[config.mk]
export PLATFORM = ihp-sg13g2
export DESIGN_NAME = lcd_reader
export DESIGN_NICKNAME = d
export VERILOG_FILES = /design/src/rtl/lcd_reader.sv
export SDC_FILE = /design/constraint.sdc
export NUM_CORES = 1
export LEC_CHECK = 0
export BUFFER_PORTS_ARGS = -buffer_cell sg13g2_buf_2
export CAP_MARGIN = 15
export CORE_MARGIN = 20
export CORE_UTILIZATION = 60
export CTS_CLUSTER_DIAMETER = 150
export CTS_CLUSTER_SIZE = 5
export DETAILED_ROUTE_END_ITERATION = 12
export HOLD_SLACK_MARGIN = 0.15
export PLACE_DENSITY = 0.81
export SLEW_MARGIN = 20
export SYNTH_ARGS = -nofsm -noshare
export SYNTH_HDL_FRONTEND = slang
export SYNTH_SLANG_ARGS = --single-unit
[constraint.sdc]
create_clock -name clk -period 1.7 [get_ports clk]
set_input_delay 0.17 -clock clk [delete_from_list [all_inputs] [get_ports clk]]
set_output_delay 0.17 -clock clk [all_outputs]
set_load 0.01 [all_outputs]
[src/rtl/lcd_reader.sv]
// lcd_reader: timed HD44780 read cycles (RW=1) for the DE2 LCD, 27 MHz clock.
// A single read returns the busy-flag/address-counter byte (rd_rs=0) or a
// DDRAM/CGRAM data byte (rd_rs=1). Poll mode repeats busy-flag reads until
// BF=0, or until POLL_MAX reads have been made, which reports a timeout.
//
// Ports:
//   clk          system clock (CLOCK_27)
//   rst          asynchronous, active-low reset
//   rd_req       start request, sampled only while idle
//   rd_rs        register select: 0 = BF/AC, 1 = data RAM
//   rd_poll      poll BF until clear (forces RS=0, ignores rd_rs)
//   rd_busy      high from the cycle after an accepted request until done
//   rd_done      one-cycle completion pulse
//   rd_data      last sampled byte, held until the next completion
//   rd_timeout   set with rd_done when a poll reached POLL_MAX reads
//   bus_own      top level muxes LCD_RW/RS/EN from here and tristates LCD_DATA
//   lcd_rs       LCD RS (valid while bus_own=1)
//   lcd_rw       LCD RW (valid while bus_own=1)
//   lcd_en       LCD E  (valid while bus_own=1)
//   lcd_data_in  LCD_DATA pins, read direction
module lcd_reader #(
  parameter int unsigned T_AS     = 2,
  parameter int unsigned T_PW     = 13,
  parameter int unsigned T_H      = 1,
  parameter int unsigned T_REC    = 14,
  parameter int unsigned POLL_MAX = 4096
) (
  input  logic       clk,
  input  logic       rst,
  input  logic       rd_req,
  input  logic       rd_rs,
  input  logic       rd_poll,
  output logic       rd_busy,
  output logic       rd_done,
  output logic [7:0] rd_data,
  output logic       rd_timeout,
  output logic       bus_own,
  output logic       lcd_rs,
  output logic       lcd_rw,
  output logic       lcd_en,
  input  logic [7:0] lcd_data_in
);

  localparam int unsigned PCW = (POLL_MAX > 2) ? $clog2(POLL_MAX) : 1;
  localparam logic [PCW:0] PLIM    = POLL_MAX[PCW:0];
  localparam logic [PCW:0] PONE    = {{PCW{1'b0}}, 1'b1};

  // Phase counter reload values: a state lasts (reload + 1) cycles.
  localparam logic [4:0] LD_AS  = 5'(T_AS - 1);
  localparam logic [4:0] LD_PW  = 5'(T_PW - 1);
  localparam logic [4:0] LD_H   = 5'(T_H - 1);
  localparam logic [4:0] LD_REC = 5'(T_REC - 1);

  typedef enum logic [2:0] {
    IDLE,
    SETUP,
    EN_HI,
    HOLD,
    RECOV,
    DONE
  } state_t;

  state_t           state, state_nxt;
  logic [4:0]       phase, phase_nxt;
  logic [PCW-1:0]   poll_cnt, poll_cnt_nxt;
  logic [PCW:0]     poll_inc;
  logic             tmo_flag, tmo_nxt;
  logic             rs_eff, poll_mode;
  logic [7:0]       sample;
  logic             own_nxt, rs_nxt, en_nxt, accept, last_hi;

  assign poll_inc = {1'b0, poll_cnt} + PONE;

  always_comb begin
    state_nxt    = state;
    phase_nxt    = (phase != '0) ? phase - 5'd1 : '0;
    poll_cnt_nxt = poll_cnt;
    tmo_nxt      = tmo_flag;
    accept       = 1'b0;
    last_hi      = 1'b0;
    case (state)
      IDLE: begin
        if (rd_req) begin
          accept       = 1'b1;
          state_nxt    = SETUP;
          phase_nxt    = LD_AS;
          poll_cnt_nxt = '0;
          tmo_nxt      = 1'b0;
        end
      end
      SETUP: begin
        if (phase == '0) begin
          state_nxt = EN_HI;
          phase_nxt = LD_PW;
        end
      end
      EN_HI: begin
        if (phase == '0) begin
          last_hi   = 1'b1;
          state_nxt = HOLD;
          phase_nxt = LD_H;
        end
      end
      HOLD: begin
        if (phase == '0) begin
          state_nxt = RECOV;
          phase_nxt = LD_REC;
        end
      end
      RECOV: begin
        if (phase == '0) begin
          if (poll_mode && sample[7] && (poll_inc < PLIM)) begin
            state_nxt    = SETUP;
            phase_nxt    = LD_AS;
            poll_cnt_nxt = poll_inc[PCW-1:0];
          end else begin
            state_nxt = DONE;
            phase_nxt = '0;
            if (poll_mode && sample[7]) tmo_nxt = 1'b1;
          end
        end
      end
      DONE: begin
        state_nxt = IDLE;
        phase_nxt = '0;
      end
      default: begin
        state_nxt = IDLE;
        phase_nxt = '0;
      end
    endcase

    // Outputs are registered from the next state so each line changes
    // exactly on the state-entry edge; RS comes straight from the request
    // on the accept edge because rs_eff is only being loaded then.
    own_nxt = (state_nxt != IDLE);
    en_nxt  = (state_nxt == EN_HI);
    rs_nxt  = accept ? (rd_poll ? 1'b0 : rd_rs) : rs_eff;
  end

  always_ff @(posedge clk or negedge rst) begin
    if (!rst) begin
      state      <= IDLE;
      phase      <= '0;
      poll_cnt   <= '0;
      tmo_flag   <= 1'b0;
      rs_eff     <= 1'b0;
      poll_mode  <= 1'b0;
      sample     <= '0;
      rd_busy    <= 1'b0;
      rd_done    <= 1'b0;
      rd_data    <= '0;
      rd_timeout <= 1'b0;
      bus_own    <= 1'b0;
      lcd_rs     <= 1'b0;
      lcd_rw     <= 1'b0;
      lcd_en     <= 1'b0;
    end else begin
      state    <= state_nxt;
      phase    <= phase_nxt;
      poll_cnt <= poll_cnt_nxt;
      tmo_flag <= tmo_nxt;

      if (accept) begin
        rs_eff     <= rd_poll ? 1'b0 : rd_rs;
        poll_mode  <= rd_poll;
        rd_timeout <= 1'b0;
      end

      // Data is stable by the last EN-high cycle; no synchronizer needed.
      if (last_hi) sample <= lcd_data_in;

      bus_own <= own_nxt;
      rd_busy <= own_nxt;
      lcd_rw  <= own_nxt;
      lcd_rs  <= own_nxt & rs_nxt;
      lcd_en  <= en_nxt;
      rd_done <= (state == DONE);

      if (state == DONE) begin
        rd_data    <= sample;
        rd_timeout <= tmo_flag;
      end
    end
  end

endmodule

==> results.json, run 1 <==
{
  "finalCriticalPeriod_ns": 1.38,
  "diodes": 0,
  "vias": 1680,
  "r2r_slack_ns": 0.32,
  "post-route-drc-count": 0,
  "grt_pass1_vias": 1639,
  "layout.nets": 266,
  "root_buffer": "buf_4",
  "fanout_violations": 0,
  "cts_setup_buffers": 0,
  "slowest_delay_ns": 0.31,
  "antenna_found_initial": 0,
  "setup_viol": 0,
  "start_util_pct": 63.4,
  "ir_drop_uv": 5310,
  "critPathMaxFanout": 6,
  "core-area_um2": 5950,
  "finalCritPeriodShare_pct": 81.3,
  "grt_use_total_pct": 6.58,
  "finalWeightedCongestion": 0.505,
  "grt_max_degree": 9,
  "combPwrFrac_pct": 22.9,
  "drv_cap": 0,
  "netlist_instances": 200,
  "pwr-share-clk_pct": 13.2,
  "synthSimpleGateAreaFrac_pct": 19.3,
  "syn_avg_cell_area_um2": 18.9,
  "die_h_um": 119,
  "worstSetupEndpointType": "flop",
  "grt_pass1_wl_um": 10400,
  "grt_overflow_total": 0,
  "worstHoldStart": "rd_rs",
  "synth_area_leaders": "dfrbpq_1 57%, mux2_1 8.7%, o21ai_1 6.0%",
  "critical_path.cell_chain": "or4_1, nor4_2, a21oi_2, buf_1, o21ai_1, o21ai_1",
  "startpoint": "phase[0]$_DFF_PN0_",
  "cpMostUsedCell": "o21ai_1",
  "drive_gt1_share_pct": 16.9,
  "numCtsBuffers": 9,
  "ioPinCount": 28,
  "hold_violations": 0,
  "viasPerCell": 6.59,
  "firstDrtPassIters": 4,
  "rows": 20,
  "routed_wl_um": 6590,
  "netlist-cell-type-count": 30,
  "hp-class": "primary input to flop",
  "power.total_uw": 3280,
  "ys_ff_latch": 44,
  "required_ns": 1.80,
  "slew_violations": 0,
  "setup_tns_ns": 0,
  "synth_nets": 213,
  "fmax_mhz": 723,
  "numClockSinks": 44,
  "rsz0062_at_grt": "no",
  "ys_seq_area_share_pct": 57.1,
  "synth_xor_area_share_pct": 0.770,
  "leakagePower_uw": 0.128,
  "die_width_um": 119,
  "p_per_area_nw_per_um2": 756,
  "worstMarginPinSlew_ns": 0.281,
  "worstSkewPairLatency_ns": 0.23,
  "drtAntennaViolNets": 0,
  "portBuffers": 27,
  "pwr-share-seq_pct": 63.9,
  "cp-start-kind": "flop",
  "syn_area_um2": 3770,
  "p_sw_share_pct": 24.3,
  "critical_path_class": "flop to flop",
  "outcome": "complete, no violations",
  "place_hpwl_um": 4830,
  "clock-skew-final_ns": 0.00793,
  "synth_comb_area_leader": "simple AND/OR/NAND/NOR gates",
  "cts_max_level": 3,
  "slew_headroom_pct": 88.8,
  "drt_iter0_drc": 98,
  "cp_data_arrival_time_ns": 1.48,
  "cell_internal_pwr_uw": 2480,
  "synth_top_area_share_pct": 57.1,
  "taps": 0,
  "cts_tree": "done",
  "area_delta_synth_final_pct": 15.0,
  "wl_per_cell_um": 25.8,
  "synth_top_area_cell": "dfrbpq_1",
  "power.switching_uw": 796,
  "clk_path_buf_depth": 2,
  "die_area_um2": 14200,
  "worstReg2RegStart": "phase[0]$_DFF_PN0_",
  "crit_slowest_cell": "or4_1",
  "synth_compound_area_share_pct": 11.1,
  "yosys-mux-area-fraction_pct": 8.66,
  "clk_pin_slew_ns": 0.05,
  "ys_warn_count": 1
}
==> area by class of cell <==
class,count,area (um^2)
Fill cell,257,1610
Clock inverter,4,21.8
Multi-Input combinational cell,142,1500
Sequential cell,44,2160
Clock buffer,9,131
Inverter,6,32.7
Timing Repair Buffer,50,494
==> per-stage QoR <==
stage / area [um^2] / hold WS [ns] / util, % / setup slack [ns] / cells
global route: 4340 / 0.161 / 72.9 / 0.198 / 255
finish: 4340 / 0.172 / 72.9 / 0.317 / 255
detailed placement: 4040 / 0.275 / 67.8 / 0.348 / 233
CTS: 4320 / 0.152 / 72.6 / 0.319 / 254
floorplan: 3770 / 0.262 / - / 0.523 / 200
global placement: 4040 / 0.273 / 67.8 / 0.400 / 233
==> layer usage <==
layer / part of all wire (%) / wire length (um) / vias to the layer above / GRT usage [%]
Metal2: 53 / 3490 / 776 / 18.0
Metal3: 42 / 2770 / 57 / 9.37
Metal1: - / - / 847 / -
Metal5: 0 / 0 / - / 0
Metal4: 4.9 / 325 / 0 / 0.102
==> power by group through the flow <==
stage | Combinational (uW) | Clock [uW] | Sequential, uW
2_1_floorplan | 497 | 0 | 2080
3_3_place_gp | 704 | 0 | 2080
3_5_place_dp | 727 | 0 | 2110
4_1_cts | 752 | 439 | 2090
5_1_grt | 834 | 476 | 2120
6_report | 751 | 431 | 2090
==> synth_stat cells <==
| master | instances |
|---|---|
| and4_1 | 2 |
| xnor2_1 | 2 |
| a22oi_1 | 2 |
| mux2_1 | 18 |
| or2_1 | 3 |
| a21oi_1 | 14 |
| buf_1 | 4 |
| and2_1 | 7 |
| nor3_1 | 4 |
| or4_1 | 2 |
| nor2b_1 | 3 |
| inv_1 | 6 |
| a21oi_2 | 2 |
| nand3_1 | 4 |
| or3_2 | 1 |
| nand3b_1 | 2 |
| buf_4 | 3 |
| nor4_2 | 2 |
| nand2b_1 | 4 |
| nor2_1 | 17 |
| or4_2 | 1 |
| o21ai_1 | 25 |
| and3_1 | 1 |
| nor4_1 | 1 |
| dfrbpq_1 | 44 |
| nand2_1 | 18 |
| a221oi_1 | 1 |
| buf_2 | 1 |
| or2_2 | 1 |
| nand4_1 | 5 |
==> state kept, by name (all words and copies together) (netlist names) <==
register	flops
tmo_flag	1
sample	8
rd_data	8
lcd_en	1
lcd_rw	1
poll_mode	1
state	3
lcd_rs	1
rs_eff	1
rd_timeout	1
phase	5
poll_cnt	12
rd_done	1
==> critical path, delay by kind of cell, from the launching register on <==
family,cells,cell delay (ns)
and+or+nand+nor,2,0.52
AOI/OAI and AO/OA,3,0.35
DFF,1,0.23
buffers and inverters,1,0.16
==> worst paths after layout <==
kind | end | cells past startpoint
max in group asynchronous | rd_data[0]$_DFFE_PN0P_ | 3
worst min register to register | rd_timeout$_DFFE_PN0P_ | 2
worst max-delay path | poll_cnt[5]$_DFFE_PN0P_ | 6
min in group asynchronous | poll_cnt[9]$_DFFE_PN0P_ | 1
worst max register to register | poll_cnt[5]$_DFFE_PN0P_ | 6
worst min-delay path | rs_eff$_DFF_PN0_ | 3
==> cell usage in the layout, fill, tap and decap left out, types with 2 or more instances in the layout <==
cell type	count
a21oi_1	14
a21oi_2	2
a22oi_1	2
and2_1	7
and4_1	2
buf_1	14
buf_2	27
buf_4	9
dfrbpq_1	44
dlygate4sd3_1	9
inv_1	10
mux2_1	18
nand2_1	18
nand2b_1	4
nand3_1	4
nand3b_1	2
nand4_1	5
nor2_1	17
nor2b_1	3
nor3_1	4
nor4_2	2
o21ai_1	25
or2_1	3
or4_1	2
xnor2_1	2
==> repair_timing <==
item,CTS,global route
endpoints found under the setup margin,0,0
endpoints found under the hold margin,8,1
hold buffers,8,1
resized for setup,0,0
==> cell families after synthesis <==
kind of cell | count (synthesis)
flops | 44
compound gates | 44
simple gates | 78
xor+xnor | 2
mux | 18
buf+inv | 14
No activity file was read; power rests on OpenSTA's default activity.
==> run 2: changes to the inputs <==
--- a/config.mk
+++ b/config.mk
@@ -7,13 +7,14 @@
 export LEC_CHECK = 0
 export BUFFER_PORTS_ARGS = -buffer_cell sg13g2_buf_2
 export CAP_MARGIN = 15
+export CORE_ASPECT_RATIO = 1.75
 export CORE_MARGIN = 20
-export CORE_UTILIZATION = 60
+export CORE_UTILIZATION = 51
 export CTS_CLUSTER_DIAMETER = 150
 export CTS_CLUSTER_SIZE = 5
 export DETAILED_ROUTE_END_ITERATION = 12
 export HOLD_SLACK_MARGIN = 0.15
-export PLACE_DENSITY = 0.81
+export PLACE_DENSITY = 0.73
 export SLEW_MARGIN = 20
 export SYNTH_ARGS = -nofsm -noshare
 export SYNTH_HDL_FRONTEND = slang
==> constraint.sdc (replaced) <==
create_clock -name clk -period 1.25 [get_ports clk]
set_input_delay 0.125 -clock clk [delete_from_list [all_inputs] [get_ports clk]]
set_output_delay 0.125 -clock clk [all_outputs]
set_load 0.01 [all_outputs]
==> results.json, run 2 (synthesized netlist as in run 1, its figures left out) <==
{
  "leakagePower_uw": 0.190,
  "fmax_mhz": 821,
  "wl_metal2_um": 3960,
  "ioPinCount": 28,
  "layout_commonest_cell": "dfrbpq_1",
  "critical_path.cell_chain": "or4_1, buf_2, or2_1, a221oi_1, nand3b_1, and2_1",
  "numCtsBuffers": 9,
  "crit_family": "simple AND/OR/NAND/NOR gates",
  "area_delta_synth_final_pct": 20.0,
  "critical_path_class": "flop to flop",
  "cts_max_level": 3,
  "layout.nets": 284,
  "cp_data_arrival_time_ns": 1.33,
  "slew_headroom_pct": 91.2,
  "slowest_delay_ns": 0.29,
  "setup_viol": 0,
  "setup_tns_ns": 0,
  "clk_path_buf_depth": 2,
  "hp-class": "primary input to flop",
  "rows": 29,
  "wl_metal3_um": 2450,
  "grt_max_degree": 9,
  "drt_iter0_drc": 61,
  "drive_gt1_share_pct": 19.8,
  "drv_cap": 0,
  "vias": 1677,
  "diodes": 0,
  "rsz0062_at_grt": "yes",
  "clock-skew-final_ns": 0.00481,
  "required_ns": 1.36,
  "metal4_wirelength_um": 127,
  "worstSetupEndpointType": "flop",
  "die_area_um2": 16100,
  "grt_pass1_vias": 1638,
  "die_h_um": 154,
  "ir_drop_uv": 5930,
  "viasPerCell": 6.14,
  "seqCellArea_um2": 2160,
  "antenna_found_initial": 0,
  "cp-start-kind": "flop",
  "core-area_um2": 7100,
  "root_buffer": "buf_4",
  "drtAntennaViolNets": 0,
  "grt_pass1_wl_um": 10100,
  "finalWeightedCongestion": 0.492,
  "p_per_area_nw_per_um2": 1000,
  "multi_input_area_um2": 1510,
  "finalCriticalPeriod_ns": 1.22,
  "grt_use_total_pct": 5.79,
  "taps": 0,
  "layout.cells.non_filler": 273,
  "routed_wl_um": 6550,
  "post-route-drc-count": 0,
  "worstSkewPairLatency_ns": 0.22,
  "clk_pin_slew_ns": 0.04,
  "outcome": "complete, no violations",
  "hold_violations": 0,
  "portBuffers": 27,
  "place_hpwl_um": 5070,
  "numClockSinks": 44,
  "fanout_violations": 0,
  "place_inst": 246,
  "grt_overflow_total": 0,
  "regMostFlops": "poll_cnt",
  "critPathMaxFanout": 5,
  "cts_tree": "done",
  "top_regs": "poll_cnt (12), rd_data (8), sample (8)",
  "worstMarginPinSlew_ns": 0.220,
  "firstDrtPassIters": 4,
  "finalCritPeriodShare_pct": 97.5,
  "final_cell_mix": "43 x dfrbpq_1, 34 x buf_2, 25 x o21ai_1",
  "largest_reg_flops": 12,
  "worst-path-buf-inv": 1,
  "crit_slowest_cell": "or4_1",
  "fillers": 352,
  "start_util_pct": 53.1,
  "die_width_um": 105,
  "slew_violations": 0,
  "wl_per_cell_um": 24.0
}
==> run 2: changes by cell type in the layout (fill, tap and decap cells not counted), sizes merged <==
cell         previous run  this run
buf                    50        66
dlygate4sd3             9        11
==> run 2: final timing paths <==
path / from / end / slack (ns) / cells after the start
max: phase[3]$_DFF_PN0_ / lcd_rs$_DFF_PN0_ / 0.03 / 6
min: rd_req / phase[0]$_DFF_PN0_ / 0.24 / 5
max reg2reg: phase[3]$_DFF_PN0_ / lcd_rs$_DFF_PN0_ / 0.03 / 6
min reg2reg: tmo_flag$_DFFE_PN0P_ / rd_timeout$_DFFE_PN0P_ / 0.30 / 2
max in group asynchronous: rst / sample[4]$_DFFE_PN0P_ / 0.37 / 4
min in group asynchronous: rst / rd_data[6]$_DFFE_PN0P_ / 0.51 / 2
==> run 2: through the flow <==
stage | area, um^2 | utilization (%) | worst slack, ns | hold slack, ns | total power, uW
after detailed placement | 4150 | 58.4 | 0.0436 | 0.280 | 3910
after floorplan | 3770 | - | 0.0726 | 0.222 | 3510
final | 4530 | 63.7 | 0.0314 | 0.237 | 4520
after CTS | 4480 | 63.1 | 0.0299 | 0.214 | 4510
after global placement | 4150 | 58.4 | 0.0835 | 0.272 | 3890
after global routing | 4530 | 63.7 | -0.0160 | 0.226 | 4740
==> run 2: worst register-to-register path, delay by kind of cell (launching register included) <==
kind                   cells  stage delay, ns
AOI/OAI and AO/OA          1            0.15
buffers and inverters      1            0.12
DFF                        1            0.19
and+or+nand+nor            4            0.65
==> run 2: cell type report <==
type | instances | share of cell area [%]
sequential | 44 | 47.7
multi-input combinational | 142 | 33.4
timing repair buffer | 68 | 14.8
clock buffer | 9 | 2.89
inverter | 6 | 0.722
clock inverter | 4 | 0.481
==> run 2: layer usage <==
layer,vias to the layer above,share of wire [%],global-route usage [%]
Metal1,888,-,-
Metal2,761,61,16.5
Metal3,26,37,7.76
Metal4,2,1.9,0.0602
Metal5,-,0.076,0
==> run 2: report_power, final <==
part	switching, uW	total, uW	internal, uW
registers	180	2780	2600
clock network	299	573	274
logic	600	1170	569
==> run 2: what timing repair did <==
action | 4_1_cts | 5_1_grt
setup buffers | 0 | 3
endpoints found under the setup margin | 0 | 15
resized for setup | 0 | 5
endpoints found under the hold margin | 15 | 0
hold buffers | 11 | 0
